File: src/rtl/wb_master_bridge.sv
// wb_master_bridge: Wishbone classic single-transfer initiator.
// Takes one read/write command over valid/ready, runs one bus cycle with a
// stb timeout, and returns read data or a timeout error over valid/ready.
module wb_master_bridge #(
   parameter int unsigned TIMEOUT = 255
) (
   input  logic        wb_clk_i,
   input  logic        wb_rst_i,
   // command channel
   input  logic        cmd_valid,
   output logic        cmd_ready,
   input  logic        cmd_we,
   input  logic [31:0] cmd_adr,
   input  logic [31:0] cmd_dat,
   input  logic [3:0]  cmd_sel,
   // response channel
   output logic        rsp_valid,
   input  logic        rsp_ready,
   output logic [31:0] rsp_dat,
   output logic        rsp_err,
   output logic [7:0]  err_count,
   // Wishbone initiator port
   output logic        wbm_cyc_o,
   output logic        wbm_stb_o,
   output logic        wbm_we_o,
   output logic [3:0]  wbm_sel_o,
   output logic [31:0] wbm_adr_o,
   output logic [31:0] wbm_dat_o,
   input  logic [31:0] wbm_dat_i,
   input  logic        wbm_ack_i
);

   typedef enum logic [1:0] {IDLE, BUS, RESP} state_t;

   // Timer value seen on the edge that ends the TIMEOUT-th stb cycle.
   localparam logic [15:0] TMO_LAST = 16'(TIMEOUT - 1);

   state_t      state_q, state_d;
   logic [15:0] timer_q, timer_d;
   logic        cyc_q, cyc_d;
   logic        stb_q, stb_d;
   logic        we_q, we_d;
   logic [3:0]  sel_q, sel_d;
   logic [31:0] adr_q, adr_d;
   logic [31:0] wdat_q, wdat_d;
   logic        rsp_valid_q, rsp_valid_d;
   logic        rsp_err_q, rsp_err_d;
   logic [31:0] rsp_dat_q, rsp_dat_d;
   logic [7:0]  err_count_q, err_count_d;

   assign cmd_ready = (state_q == IDLE) & ~wb_rst_i;

   assign wbm_cyc_o = cyc_q;
   assign wbm_stb_o = stb_q;
   assign wbm_we_o  = we_q;
   assign wbm_sel_o = sel_q;
   assign wbm_adr_o = adr_q;
   assign wbm_dat_o = wdat_q;
   assign rsp_valid = rsp_valid_q;
   assign rsp_err   = rsp_err_q;
   assign rsp_dat   = rsp_dat_q;
   assign err_count = err_count_q;

   // Next-state and next-output logic; everything holds unless a state acts.
   always_comb begin
      state_d     = state_q;
      timer_d     = timer_q;
      cyc_d       = cyc_q;
      stb_d       = stb_q;
      we_d        = we_q;
      sel_d       = sel_q;
      adr_d       = adr_q;
      wdat_d      = wdat_q;
      rsp_valid_d = rsp_valid_q;
      rsp_err_d   = rsp_err_q;
      rsp_dat_d   = rsp_dat_q;
      err_count_d = err_count_q;

      unique case (state_q)
         IDLE: begin
            if (cmd_valid && cmd_ready) begin
               cyc_d   = 1'b1;
               stb_d   = 1'b1;
               we_d    = cmd_we;
               sel_d   = cmd_sel;
               adr_d   = cmd_adr;
               wdat_d  = cmd_we ? cmd_dat : 32'd0;
               timer_d = 16'd0;
               state_d = BUS;
            end
         end
         BUS: begin
            // Ack is checked first so a same-edge ack beats the timeout.
            if (wbm_ack_i) begin
               cyc_d       = 1'b0;
               stb_d       = 1'b0;
               we_d        = 1'b0;
               rsp_dat_d   = we_q ? 32'd0 : wbm_dat_i;
               rsp_err_d   = 1'b0;
               rsp_valid_d = 1'b1;
               state_d     = RESP;
            end else if (timer_q == TMO_LAST) begin
               cyc_d       = 1'b0;
               stb_d       = 1'b0;
               we_d        = 1'b0;
               rsp_dat_d   = 32'd0;
               rsp_err_d   = 1'b1;
               rsp_valid_d = 1'b1;
               if (err_count_q != 8'hFF) begin
                  err_count_d = err_count_q + 8'd1;
               end
               state_d     = RESP;
            end else begin
               timer_d = timer_q + 16'd1;
            end
         end
         RESP: begin
            // Late acks from the slave land here and are ignored.
            if (rsp_ready) begin
               rsp_valid_d = 1'b0;
               rsp_err_d   = 1'b0;
               state_d     = IDLE;
            end
         end
         default: state_d = IDLE;
      endcase
   end

   // State and output registers with synchronous reset.
   always_ff @(posedge wb_clk_i) begin
      if (wb_rst_i) begin
         state_q     <= IDLE;
         timer_q     <= 16'd0;
         cyc_q       <= 1'b0;
         stb_q       <= 1'b0;
         we_q        <= 1'b0;
         sel_q       <= 4'd0;
         adr_q       <= 32'd0;
         wdat_q      <= 32'd0;
         rsp_valid_q <= 1'b0;
         rsp_err_q   <= 1'b0;
         rsp_dat_q   <= 32'd0;
         err_count_q <= 8'd0;
      end else begin
         state_q     <= state_d;
         timer_q     <= timer_d;
         cyc_q       <= cyc_d;
         stb_q       <= stb_d;
         we_q        <= we_d;
         sel_q       <= sel_d;
         adr_q       <= adr_d;
         wdat_q      <= wdat_d;
         rsp_valid_q <= rsp_valid_d;
         rsp_err_q   <= rsp_err_d;
         rsp_dat_q   <= rsp_dat_d;
         err_count_q <= err_count_d;
      end
   end

endmodule

File: config.mk
export PLATFORM = asap7
export DESIGN_NAME = wb_master_bridge
export DESIGN_NICKNAME = d
export VERILOG_FILES = /design/src/rtl/wb_master_bridge.sv
export SDC_FILE = /design/constraint.sdc
export NUM_CORES = 1
export LEC_CHECK = 0
export BUFFER_PORTS_ARGS = -buffer_cell BUFx4_ASAP7_75t_R
export CORE_MARGIN = 1.2
export CORE_UTILIZATION = 51
export CORNER = BC
export CTS_CLUSTER_SIZE = 24
export DETAILED_ROUTE_END_ITERATION = 16
export GPL_TIMING_DRIVEN = 0
export PLACE_DENSITY = 0.8
export SYNTH_ARGS = -nofsm -noshare
export SYNTH_HDL_FRONTEND = slang
export SYNTH_SLANG_ARGS = --single-unit
File: constraint.sdc
# times in ps, capacitances in fF
create_clock -name wb_clk_i -period 306 [get_ports wb_clk_i]
set_input_delay 61.2 -clock wb_clk_i [delete_from_list [all_inputs] [get_ports wb_clk_i]]
set_output_delay 61.2 -clock wb_clk_i [all_outputs]
set_load 10 [all_outputs]
==> results of run 1 <==
[per-layer routing]
layer,part of all wire,GRT usage,wire length [um]
M2,0.32,0.226,647
M3,0.47,0.217,949
M4,0.11,0.0404,229
M5,0.089,0.0627,178
M6,0,0,0
M7,0,0,0
[registers in the layout, indices dropped and copies added (netlist names)]
register,cells
timer_q,16
rsp_err,1
wbm_adr_o,32
wbm_stb_o,1
wbm_we_o,1
wbm_sel_o,4
wbm_dat_o,32
err_count,8
rsp_valid,1
state_q,2
rsp_dat,32
[stage by stage]
step | total power (W) | setup slack [ps]
2_1_floorplan | 0.000926 | 77.9
3_3_place_gp | 0.00104 | 41.2
3_5_place_dp | 0.00105 | 42.0
4_1_cts | 0.00181 | 29.1
5_1_grt | 0.00184 | 18.8
6_report | 0.00180 | 27.1
[path summary, 6_finish.rpt]
kind / from / to / depth (start not counted)
max: state_q[1] / cmd_ready / 4
min: cmd_adr[8] / wbm_adr_o[8] / 2
max reg2reg: timer_q[2] / timer_q[0] / 6
min reg2reg: err_count[7] / err_count[7] / 1
[cell usage after synthesis]
cell	n
AOI21x1	4
AOI211x1	2
OR3x1	18
NOR3x1	1
BUFx6f	1
OR2x4	1
AO221x1	3
AO21x1	36
AND4x1	5
AND2x2	5
OR4x2	1
OR2x2	8
OA21x2	8
OR5x1	7
BUFx2	48
AND5x1	34
NOR2x1	44
XNOR2x2	2
AO32x1	73
NAND2x1	10
OR4x1	8
OAI21x1	8
AO22x1	1
NAND2x2	1
DFFHQNx1	130
INVx1	127
BUFx4f	1
OR3x4	2
AOI221x1	1
AND3x1	10
OA211x2	6
[cell type report]
| cell class | count | share of cell area |
|---|---|---|
| clock inverter | 9 | 0.00667 |
| sequential | 130 | 0.347 |
| tap | 90 | 0.0240 |
| buffer | 50 | 0.0344 |
| clock buffer | 22 | 0.0471 |
| multi-input combinational | 299 | 0.286 |
| timing repair buffer | 218 | 0.204 |
| inverter | 127 | 0.0509 |
[kinds of logic (layout without fill, tap and decap cells)]
kind of cell | Yosys count | after routing | synth area share
DFF | 130 | 130 | 0.483
and+or+nand+nor | 155 | 155 | 0.194
xor gates and xnor gates | 2 | 2 | 0.00409
AOI/OAI and AO/OA | 142 | 142 | 0.200
buffers and inverters | 177 | 426 | 0.119
[power breakdown]
| group | leakage (nW) | switching, W | internal, W | total [W] |
|---|---|---|---|---|
| combinational | 43.2 | 0.000196 | 0.000132 | 0.000328 |
| clock | 5.56 | 0.000278 | 0.000499 | 0.000777 |
| sequential | 21.3 | 0.0000130 | 0.000685 | 0.000699 |
| total | 70.1 | 0.000487 | 0.00132 | 0.00180 |
[cell usage in the layout (no fill, tap or decap), types with 5 or more instances in the layout]
cell type  Yosys  layout
AND4x1         5       5
OR2x2          8       8
AO32x1        73      73
OAI21x1        8       8
OR3x1         18      18
INVx1        127     127
OR4x1          8       8
AND5x1        34      34
AO21x1        36      36
AND3x1        10      10
OA211x2        6       6
BUFx4          0     219
AND2x2         5       5
OA21x2         8       8
DFFHQNx1     130     130
INVx3          0       7
BUFx2         48      48
NAND2x1       10      10
OR5x1          7       7
NOR2x1        44      44
BUFx10         0      16
==> metrics.txt, run 1 <==
Worst path top cell family by delay=buffers and inverters; Synth area leader=DFFHQNx1; port buffer count=around 220; final std cells w/o fill=between 900 and 1,000; Design Area, Final=roughly 110 um2; class of the worst hold path=primary input to register; clock latency on the worst-skew pair=62 ps; Hold WS=between 15 and 20 ps; final count of hold timing violations=0; GRT Util Overall=0.111; Top-Level Pins=220; Syn-to-layout area delta=39.2%; Yosys top cell area share=0.483; vias per cell=just over 7; CP arrival=~220 ps; Worst-path clk slew=11 ps; share of layout cells above drive strength 1=0.389; crit-path cells=AND3x1 > BUFx2 > BUFx2 > BUFx4; Core Region=around 150 um2; Layout Utilization=0.730; sequential-to-total area share from yosys stat=0.483; Ant. Diodes=0; setup TNS=0 ps; 1st-iter DRT viols=approximately 190; Inst Count DP=between 900 and 1,000; Final period util=0.912; FF/Latch Area=between 30 and 40 um2; number of remaining DRC errors=0; PwrDens=16,500 nW/um2; post-CTS setup repair buffer count=0; Die ar.=around 220 um2; net count after synthesis=roughly 710; gpl congestion=0.571; clk sinks=between 100 and 150; FILL cells=761; status=finished clean; CTS Buf Count=17; routed vias=6,742; die height=14.8 um; Worst Path Class, Setup=register to output pin; number of global-route vias before repair=6,278; RSZ-0062 raised after global routing=no; cells after synthesis=about 610; Critical Path Source Type=register; Slew @ Worst Pin=about 54 ps; WL per Instance=between 2 and 2.5 um; CP max stage delay=between 50 and 60 ps; Setup crit end kind=output pin; number of nets in the layout=about 950; total gr overflow=0; Slew HR=0.832; Seq cells post-synth=between 100 and 150; crit-path max FO=10; Max Cap Violations=0; Clock Tree Root=BUFx4; Setup Skew=about 5.2 ps; WP data required=~240 ps; PostCTS Resize Cnt=0; row count=45; Worst Path Buf+Inv=3; hpwl dp=between 1.5 and 2 mm; Routed Antenna Nets=0; placed cell area=roughly 100 um2; largest cells by area after synthesis=DFFHQNx1 (48%), AO32x1 (11%), INVx1 (7.1%), AND5x1 (5.1%), NOR2x1 (4.9%); drt total wl=about 2 mm; H-tree depth=4; Die X=between 10 and 15 um; # setup viols final=0; Clock Tree Buf Depth=2; multi-input logic area=roughly 31 um2; hold_buf cts=0; first-pass GRT wire length=about 3.1 mm; router iterations before antenna repair=4; Peak VDD IR=approximately 6000 uV; Tmin final=approximately 280 ps; CP max stage cell=DFFHQNx1; Avg Inst Size Synth=between 0.1 and 0.15 um2; synth warn=1; Peak Freq=roughly 3600 MHz; number of distinct library cells after synthesis=31; Leak Pwr=between 70 and 80 nW; fin. max-slew vios=0; R2R setup slack=around 65 ps; CTS tree=built; initial core utilization=0.525; largest net degree at the start of global routing=17; synthesized area=between 70 and 80 um2; most used cell, CP=BUFx2
Note: power is estimated with default switching activity, not from simulation.
==> inputs of run 2 (changes only) <==
--- a/config.mk
+++ b/config.mk
@@ -6,13 +6,13 @@
 export NUM_CORES = 1
 export LEC_CHECK = 0
 export BUFFER_PORTS_ARGS = -buffer_cell BUFx4_ASAP7_75t_R
-export CORE_MARGIN = 1.2
-export CORE_UTILIZATION = 51
+export CORE_MARGIN = 1
+export CORE_UTILIZATION = 46
 export CORNER = BC
 export CTS_CLUSTER_SIZE = 24
 export DETAILED_ROUTE_END_ITERATION = 16
 export GPL_TIMING_DRIVEN = 0
-export PLACE_DENSITY = 0.8
+export PLACE_DENSITY = 0.76
 export SYNTH_ARGS = -nofsm -noshare
 export SYNTH_HDL_FRONTEND = slang
 export SYNTH_SLANG_ARGS = --single-unit
==> constraint.sdc (replaced) <==
# times in ps, capacitances in fF
create_clock -name wb_clk_i -period 255 [get_ports wb_clk_i]
set_input_delay 51 -clock wb_clk_i [delete_from_list [all_inputs] [get_ports wb_clk_i]]
set_output_delay 51 -clock wb_clk_i [all_outputs]
set_load 10 [all_outputs]
==> run 2 against run 1 <==
Utilization decreased by 7.7 points; sequential power increased by 20%; clock-buffer cell count increased by 3; via count decreased by 0.93%; largest power group unchanged; largest cell class unchanged.
==> metrics.txt, run 2 (synthesis gave the netlist of run 1 again) <==
status=finished clean; fin. max-slew vios=0 (unchanged); routed vias=6,679 (-0.93%); vias per cell=7.04 (-1.4%); Routed Antenna Nets=0 (unchanged); Peak VDD IR=7580 uV (+29%); router iterations before antenna repair=4 (unchanged); setup TNS=0 ps (unchanged); # setup viols final=0 (unchanged); drt total wl=1.98 mm (-1.2%); Final period util=0.971; Inst Count DP=920 (+0.66%); initial core utilization=0.465 (-0.0593); CTS tree=built; total gr overflow=0 (unchanged); number of nets in the layout=948 (-0.11%); CP arrival=197 ps (-21 ps); Die ar.=227 um2 (+3.5%); final count of hold timing violations=0 (unchanged); 1st-iter DRT viols=200 (+7.5%); die height=15.1 um (+1.7%); Design Area, Final=110 um2 (+0.93%); first-pass GRT wire length=3.08 mm (unchanged); most common cell after layout, fill and taps aside=BUFx4; Setup crit end kind=output pin; Setup Skew=4.05 ps (-1.17 ps); Worst Path Class, Setup=register to output pin; Hold WS=8.80 ps (-9.87 ps); WP data required=204 ps (-41 ps); hpwl dp=1.55 mm (-1.3%); Peak Freq=between 4000 and 5000 MHz; number of remaining DRC errors=0 (unchanged); Tmin final=248 ps; Max Cap Violations=0 (unchanged); Clock Tree Root=BUFx4; Core Region=169 um2 (+13%); PwrDens=20,500 nW/um2 (+24%); CTS Buf Count=17 (unchanged); gpl congestion=0.592 (+3.7%); row count=48 (+6.7%); clk sinks=130 (unchanged); Critical Path Source Type=register; Worst-path clk slew=12 ps (about the same); RSZ-0062 raised after global routing=no; port buffer count=218 (unchanged); GRT Util Overall=0.106 (-0.00555); Die X=15.1 um (+1.7%); Clock Tree Buf Depth=2 (unchanged); crit-path max FO=19 (+9); number of global-route vias before repair=6,325 (+0.75%); class of the worst hold path=primary input to register; largest net degree at the start of global routing=20 (+3); Slew @ Worst Pin=54.5 ps (+0.693 ps); Slew HR=0.830 (-0.00217); final std cells w/o fill=949 (+0.42%); WL per Instance=2.09 um (-1.6%); Ant. Diodes=0 (unchanged); share of layout cells above drive strength 1=0.390 (+0.000913); placed cell area=104 um2 (+0.17%); H-tree depth=4 (unchanged); Top-Level Pins=220 (unchanged); Leak Pwr=70.9 nW (+1.2%); Syn-to-layout area delta=40.5%; commonest non-fill, non-tap cells in the layout=BUFx4 (219), DFFHQNx1 (128), INVx1 (127); clock latency on the worst-skew pair=62 ps (about the same)
==> run 2: final cells by class <==
| cell class | instances | area [um2] |
|---|---|---|
| Fill cell | 848 | 58.4 |
| Sequential cell | 130 | 37.9 |
| Multi-Input combinational cell | 299 | 31.2 |
| Timing Repair Buffer | 218 | 22.2 |
| Clock buffer | 25 | 6.05 |
| Inverter | 127 | 5.55 |
| Buffer | 49 | 3.70 |
| Tap cell | 96 | 2.80 |
| Clock inverter | 5 | 0.700 |
==> run 2: worst paths after layout <==
kind           startpoint            end  slack, ps  cells after the start
max            state_q[0]      cmd_ready          7                      3
min           cmd_dat[25]  wbm_dat_o[25]          9                      2
max reg2reg    timer_q[2]     timer_q[0]          9                      6
min reg2reg  err_count[7]   err_count[7]         39                      1
==> run 2: metal layers <==
metal	GRT usage	wire, um
M5	0.0542	157
M6	0	0
M3	0.207	936
M4	0.0447	206
M7	0	0
M2	0.214	679
==> run 2: repair_timing <==
action                                  CTS  global route
endpoints found under the setup margin    1             0
resized for setup                         3             0
hold buffers                              0             0
setup buffers                             0             0
==> run 2: worst max-delay path, cell delays in order, from the launching register on <==
cell	delay [ps]
DFFHQNx2	50
AND3x1	24
BUFx3	24
BUFx4	31
==> run 2: per-stage QoR <==
step,utilization,power [W],worst slack [ps]
final,0.654,0.00226,7.45
after global placement,0.614,0.00125,9.27
after detailed placement,0.614,0.00125,8.82
after global routing,0.654,0.00231,0.187
after floorplan,-,0.00111,26.9
after CTS,0.654,0.00227,8.41
==> run 2: where the power goes <==
| part | internal [W] | total, W | switching, W |
|---|---|---|---|
| logic | 0.000158 | 0.000393 | 0.000235 |
| registers | 0.000823 | 0.000839 | 0.0000160 |
| clock network | 0.000698 | 0.00103 | 0.000335 |
| total | 0.00168 | 0.00226 | 0.000585 |
==> inputs of run 3 (changes only) <==
--- a/config.mk
+++ b/config.mk
@@ -5,9 +5,9 @@
 export SDC_FILE = /design/constraint.sdc
 export NUM_CORES = 1
 export LEC_CHECK = 0
+export ABC_AREA = 1
 export BUFFER_PORTS_ARGS = -buffer_cell BUFx4_ASAP7_75t_R
-export CORE_MARGIN = 1
-export CORE_UTILIZATION = 46
+export CORE_UTILIZATION = 47
 export CORNER = BC
 export CTS_CLUSTER_SIZE = 24
 export DETAILED_ROUTE_END_ITERATION = 16
==> run 3 against run 2 <==
Critical endpoint unchanged; register-to-register slack better by 22 ps; critical path depth unchanged; synthesized cell count up 16%; die area up 9.8%.
==> metrics.txt, run 3 <==
Die X=15.8 um (+4.8%); GRT Util Overall=0.0981 (-0.00768); RSZ-0062 raised after global routing=no; main flop type after synthesis=DFFHQNx1; largest net degree at the start of global routing=20 (unchanged); row count=50 (+4.2%); pre-CTS setup slack=-8.44 ps (-17.3 ps); Seq cells post-synth=130 (unchanged); Setup Skew=4.92 ps (+0.877 ps); net count after synthesis=806 (+13%); number of nets in the layout=1,042 (+9.9%); M4 wire len=199 um (-3.4%); Hold WS=8.37 ps (-0.426 ps); cells after synthesis=700 (+16%); reg2reg path depth=8 (+2); Power, Total=0.00222 W (-2.1%); Clock Tree Root=BUFx4; synth warn=1 (unchanged); Slew HR=0.786 (-0.0434); setup ws final=13.9 ps (+6.48 ps); Worst Hold Depth=2 (unchanged); Clock Tree Buf Depth=2 (unchanged); PwrDens=18,300 nW/um2 (-11%); hpwl dp=1.57 mm (+1.1%); routed vias=6,865 (+2.8%); gpl congestion=0.572 (-3.4%); WP data required=204 ps (about the same); 1st-iter DRT viols=120 (-40%); clk sinks=130 (unchanged); Final period util=0.945 (-0.0254); post-CTS setup repair buffer count=0 (unchanged); final count of hold timing violations=0 (unchanged); first-pass GRT wire length=3.12 mm (+1.2%); synthesized area=89.3 um2 (+14%); Max Cap Violations=0 (unchanged); sequential-to-total area share from yosys stat=0.425 (-0.0584); Core Region=185 um2 (+9.8%); Tmin final=241 ps (-6.48 ps); Peak VDD IR=7090 uV (-6.4%); largest cells by area after synthesis=DFFHQNx1 (42%), AO32x1 (8.9%), INVx1 (8.3%), AOI21x1 (7.6%), NAND2x2 (5.6%); Synth area leader=DFFHQNx1; most common cell after layout, fill and taps aside=BUFx4; count leader, synth=INVx1; crit-path max FO=19 (unchanged); vias per cell=6.55 (-6.9%); Worst Path Class, Setup=register to output pin; number of global-route vias before repair=6,466 (+2.2%); die height=15.8 um (+4.8%); number of remaining DRC errors=0 (unchanged); number of distinct library cells after synthesis=28 (-9.7%); PostCTS Resize Cnt=2 (-1); asr flop ratio synth=0 (unchanged); Yosys top cell area share=0.425 (-0.0584); Avg Inst Size Synth=0.128 um2 (-1.5%); Worst-path clk slew=12 ps (about the same); FILL cells=987 (+16%); share of layout cells above drive strength 1=0.374 (-0.0159); Syn-to-layout area delta=35.5%; M3 Wirelength=928 um (-0.85%); commonest non-fill, non-tap cells in the layout=BUFx4 (219), INVx1 (170), DFFHQNx1 (129); clock latency on the worst-skew pair=62 ps (about the same); CTS Buf Count=17 (unchanged); initial core utilization=0.482 (+0.0168); H-tree depth=4 (unchanged); Ant. Diodes=0 (unchanged); Slew @ Worst Pin=68.4 ps (+13.9 ps); Setup crit end kind=output pin; status=finished clean; Peak Freq=4150 MHz (+2.7%); # setup viols final=0 (unchanged); setup TNS=0 ps (unchanged); total gr overflow=0 (unchanged); M2 wire length=704 um (+3.7%); CTS tree=built; drt total wl=2.02 mm (+1.9%); CP arrival=190 ps (-6 ps); most frequent cells after synthesis=INVx1 (170), DFFHQNx1 (130), AO32x1 (68); Routed Antenna Nets=0 (unchanged); WL per Instance=1.92 um (-7.8%); Critical Path Source Type=register; fin. max-slew vios=0 (unchanged); Leak Pwr=78.9 nW (+11%); class of the worst hold path=primary input to register; Die ar.=249 um2 (+9.8%); Top-Level Pins=220 (unchanged); hold_buf cts=0 (unchanged); router iterations before antenna repair=4 (unchanged); port buffer count=218 (unchanged)
[run 3: changes by cell type after synthesis, sizes merged, moves of 23 or more]
| cell | previous run | this run |
|---|---|---|
| INV | 127 | 176 |
| AND5 | 34 | 0 |
| AO21 | 36 | 8 |
| NAND2 | 11 | 79 |
| AOI21 | 4 | 58 |
| OR4 | 9 | 32 |
[run 3: path summary, 6_finish.rpt]
path,end,from,slack (ps)
setup / recovery,cmd_ready,state_q[0],14
hold / removal,wbm_adr_o[10],cmd_adr[10],8
setup reg to reg,rsp_dat[6],timer_q[12],31
hold reg to reg,wbm_dat_o[21],wbm_dat_o[21],43
[run 3: area by class of cell]
type / instances / area (um2) / area share
Multi-Input combinational cell: 350 / 39.6 / 0.328
Sequential cell: 130 / 37.9 / 0.314
Timing Repair Buffer: 218 / 22.2 / 0.184
Inverter: 176 / 7.80 / 0.0645
Clock buffer: 26 / 5.82 / 0.0481
Buffer: 43 / 3.89 / 0.0322
Tap cell: 100 / 2.92 / 0.0241
Clock inverter: 5 / 0.714 / 0.00591
[run 3: per-layer routing]
layer  GRT usage  part of all wire  vias to the layer above
M7             0                 0                        -
M6             0                 0                        0
M5        0.0497             0.091                        0
M4        0.0382             0.099                      187
M3         0.190              0.46                      410
M2         0.204              0.35                     3521
M1             -                 -                     2747
[run 3: through the flow]
step	util	instances	instance area, um2
3_5_place_dp	0.618	1018	114
3_3_place_gp	0.618	1018	114
5_1_grt	0.653	1048	121
2_1_floorplan	-	700	89.3
4_1_cts	0.653	1048	121
6_report	0.653	1048	121
[run 3: power by group]
group / internal, W / total, W / leakage, nW / switching [W]
sequential: 0.000815 / 0.000827 / 21.3 / 0.0000116
combinational: 0.000154 / 0.000390 / 51.5 / 0.000237
clock: 0.000657 / 0.000998 / 6.01 / 0.000342
total: 0.00163 / 0.00222 / 78.9 / 0.000590
[run 3: kinds of logic (layout without fill, tap and decap cells)]
group                  after synthesis  count (layout)  synth area share
buffers and inverters              220             468             0.131
AND/OR/NAND/NOR                    185             185             0.226
AO/OA/AOI/OAI                      157             157             0.203
flip-flops                         130             130             0.425
XOR/XNOR                             8               8            0.0144
[run 3: critical path: stages, from the launching register on]
cell      delay [ps]
DFFHQNx2          50
AND3x1            20
BUFx3             24
BUFx4             32
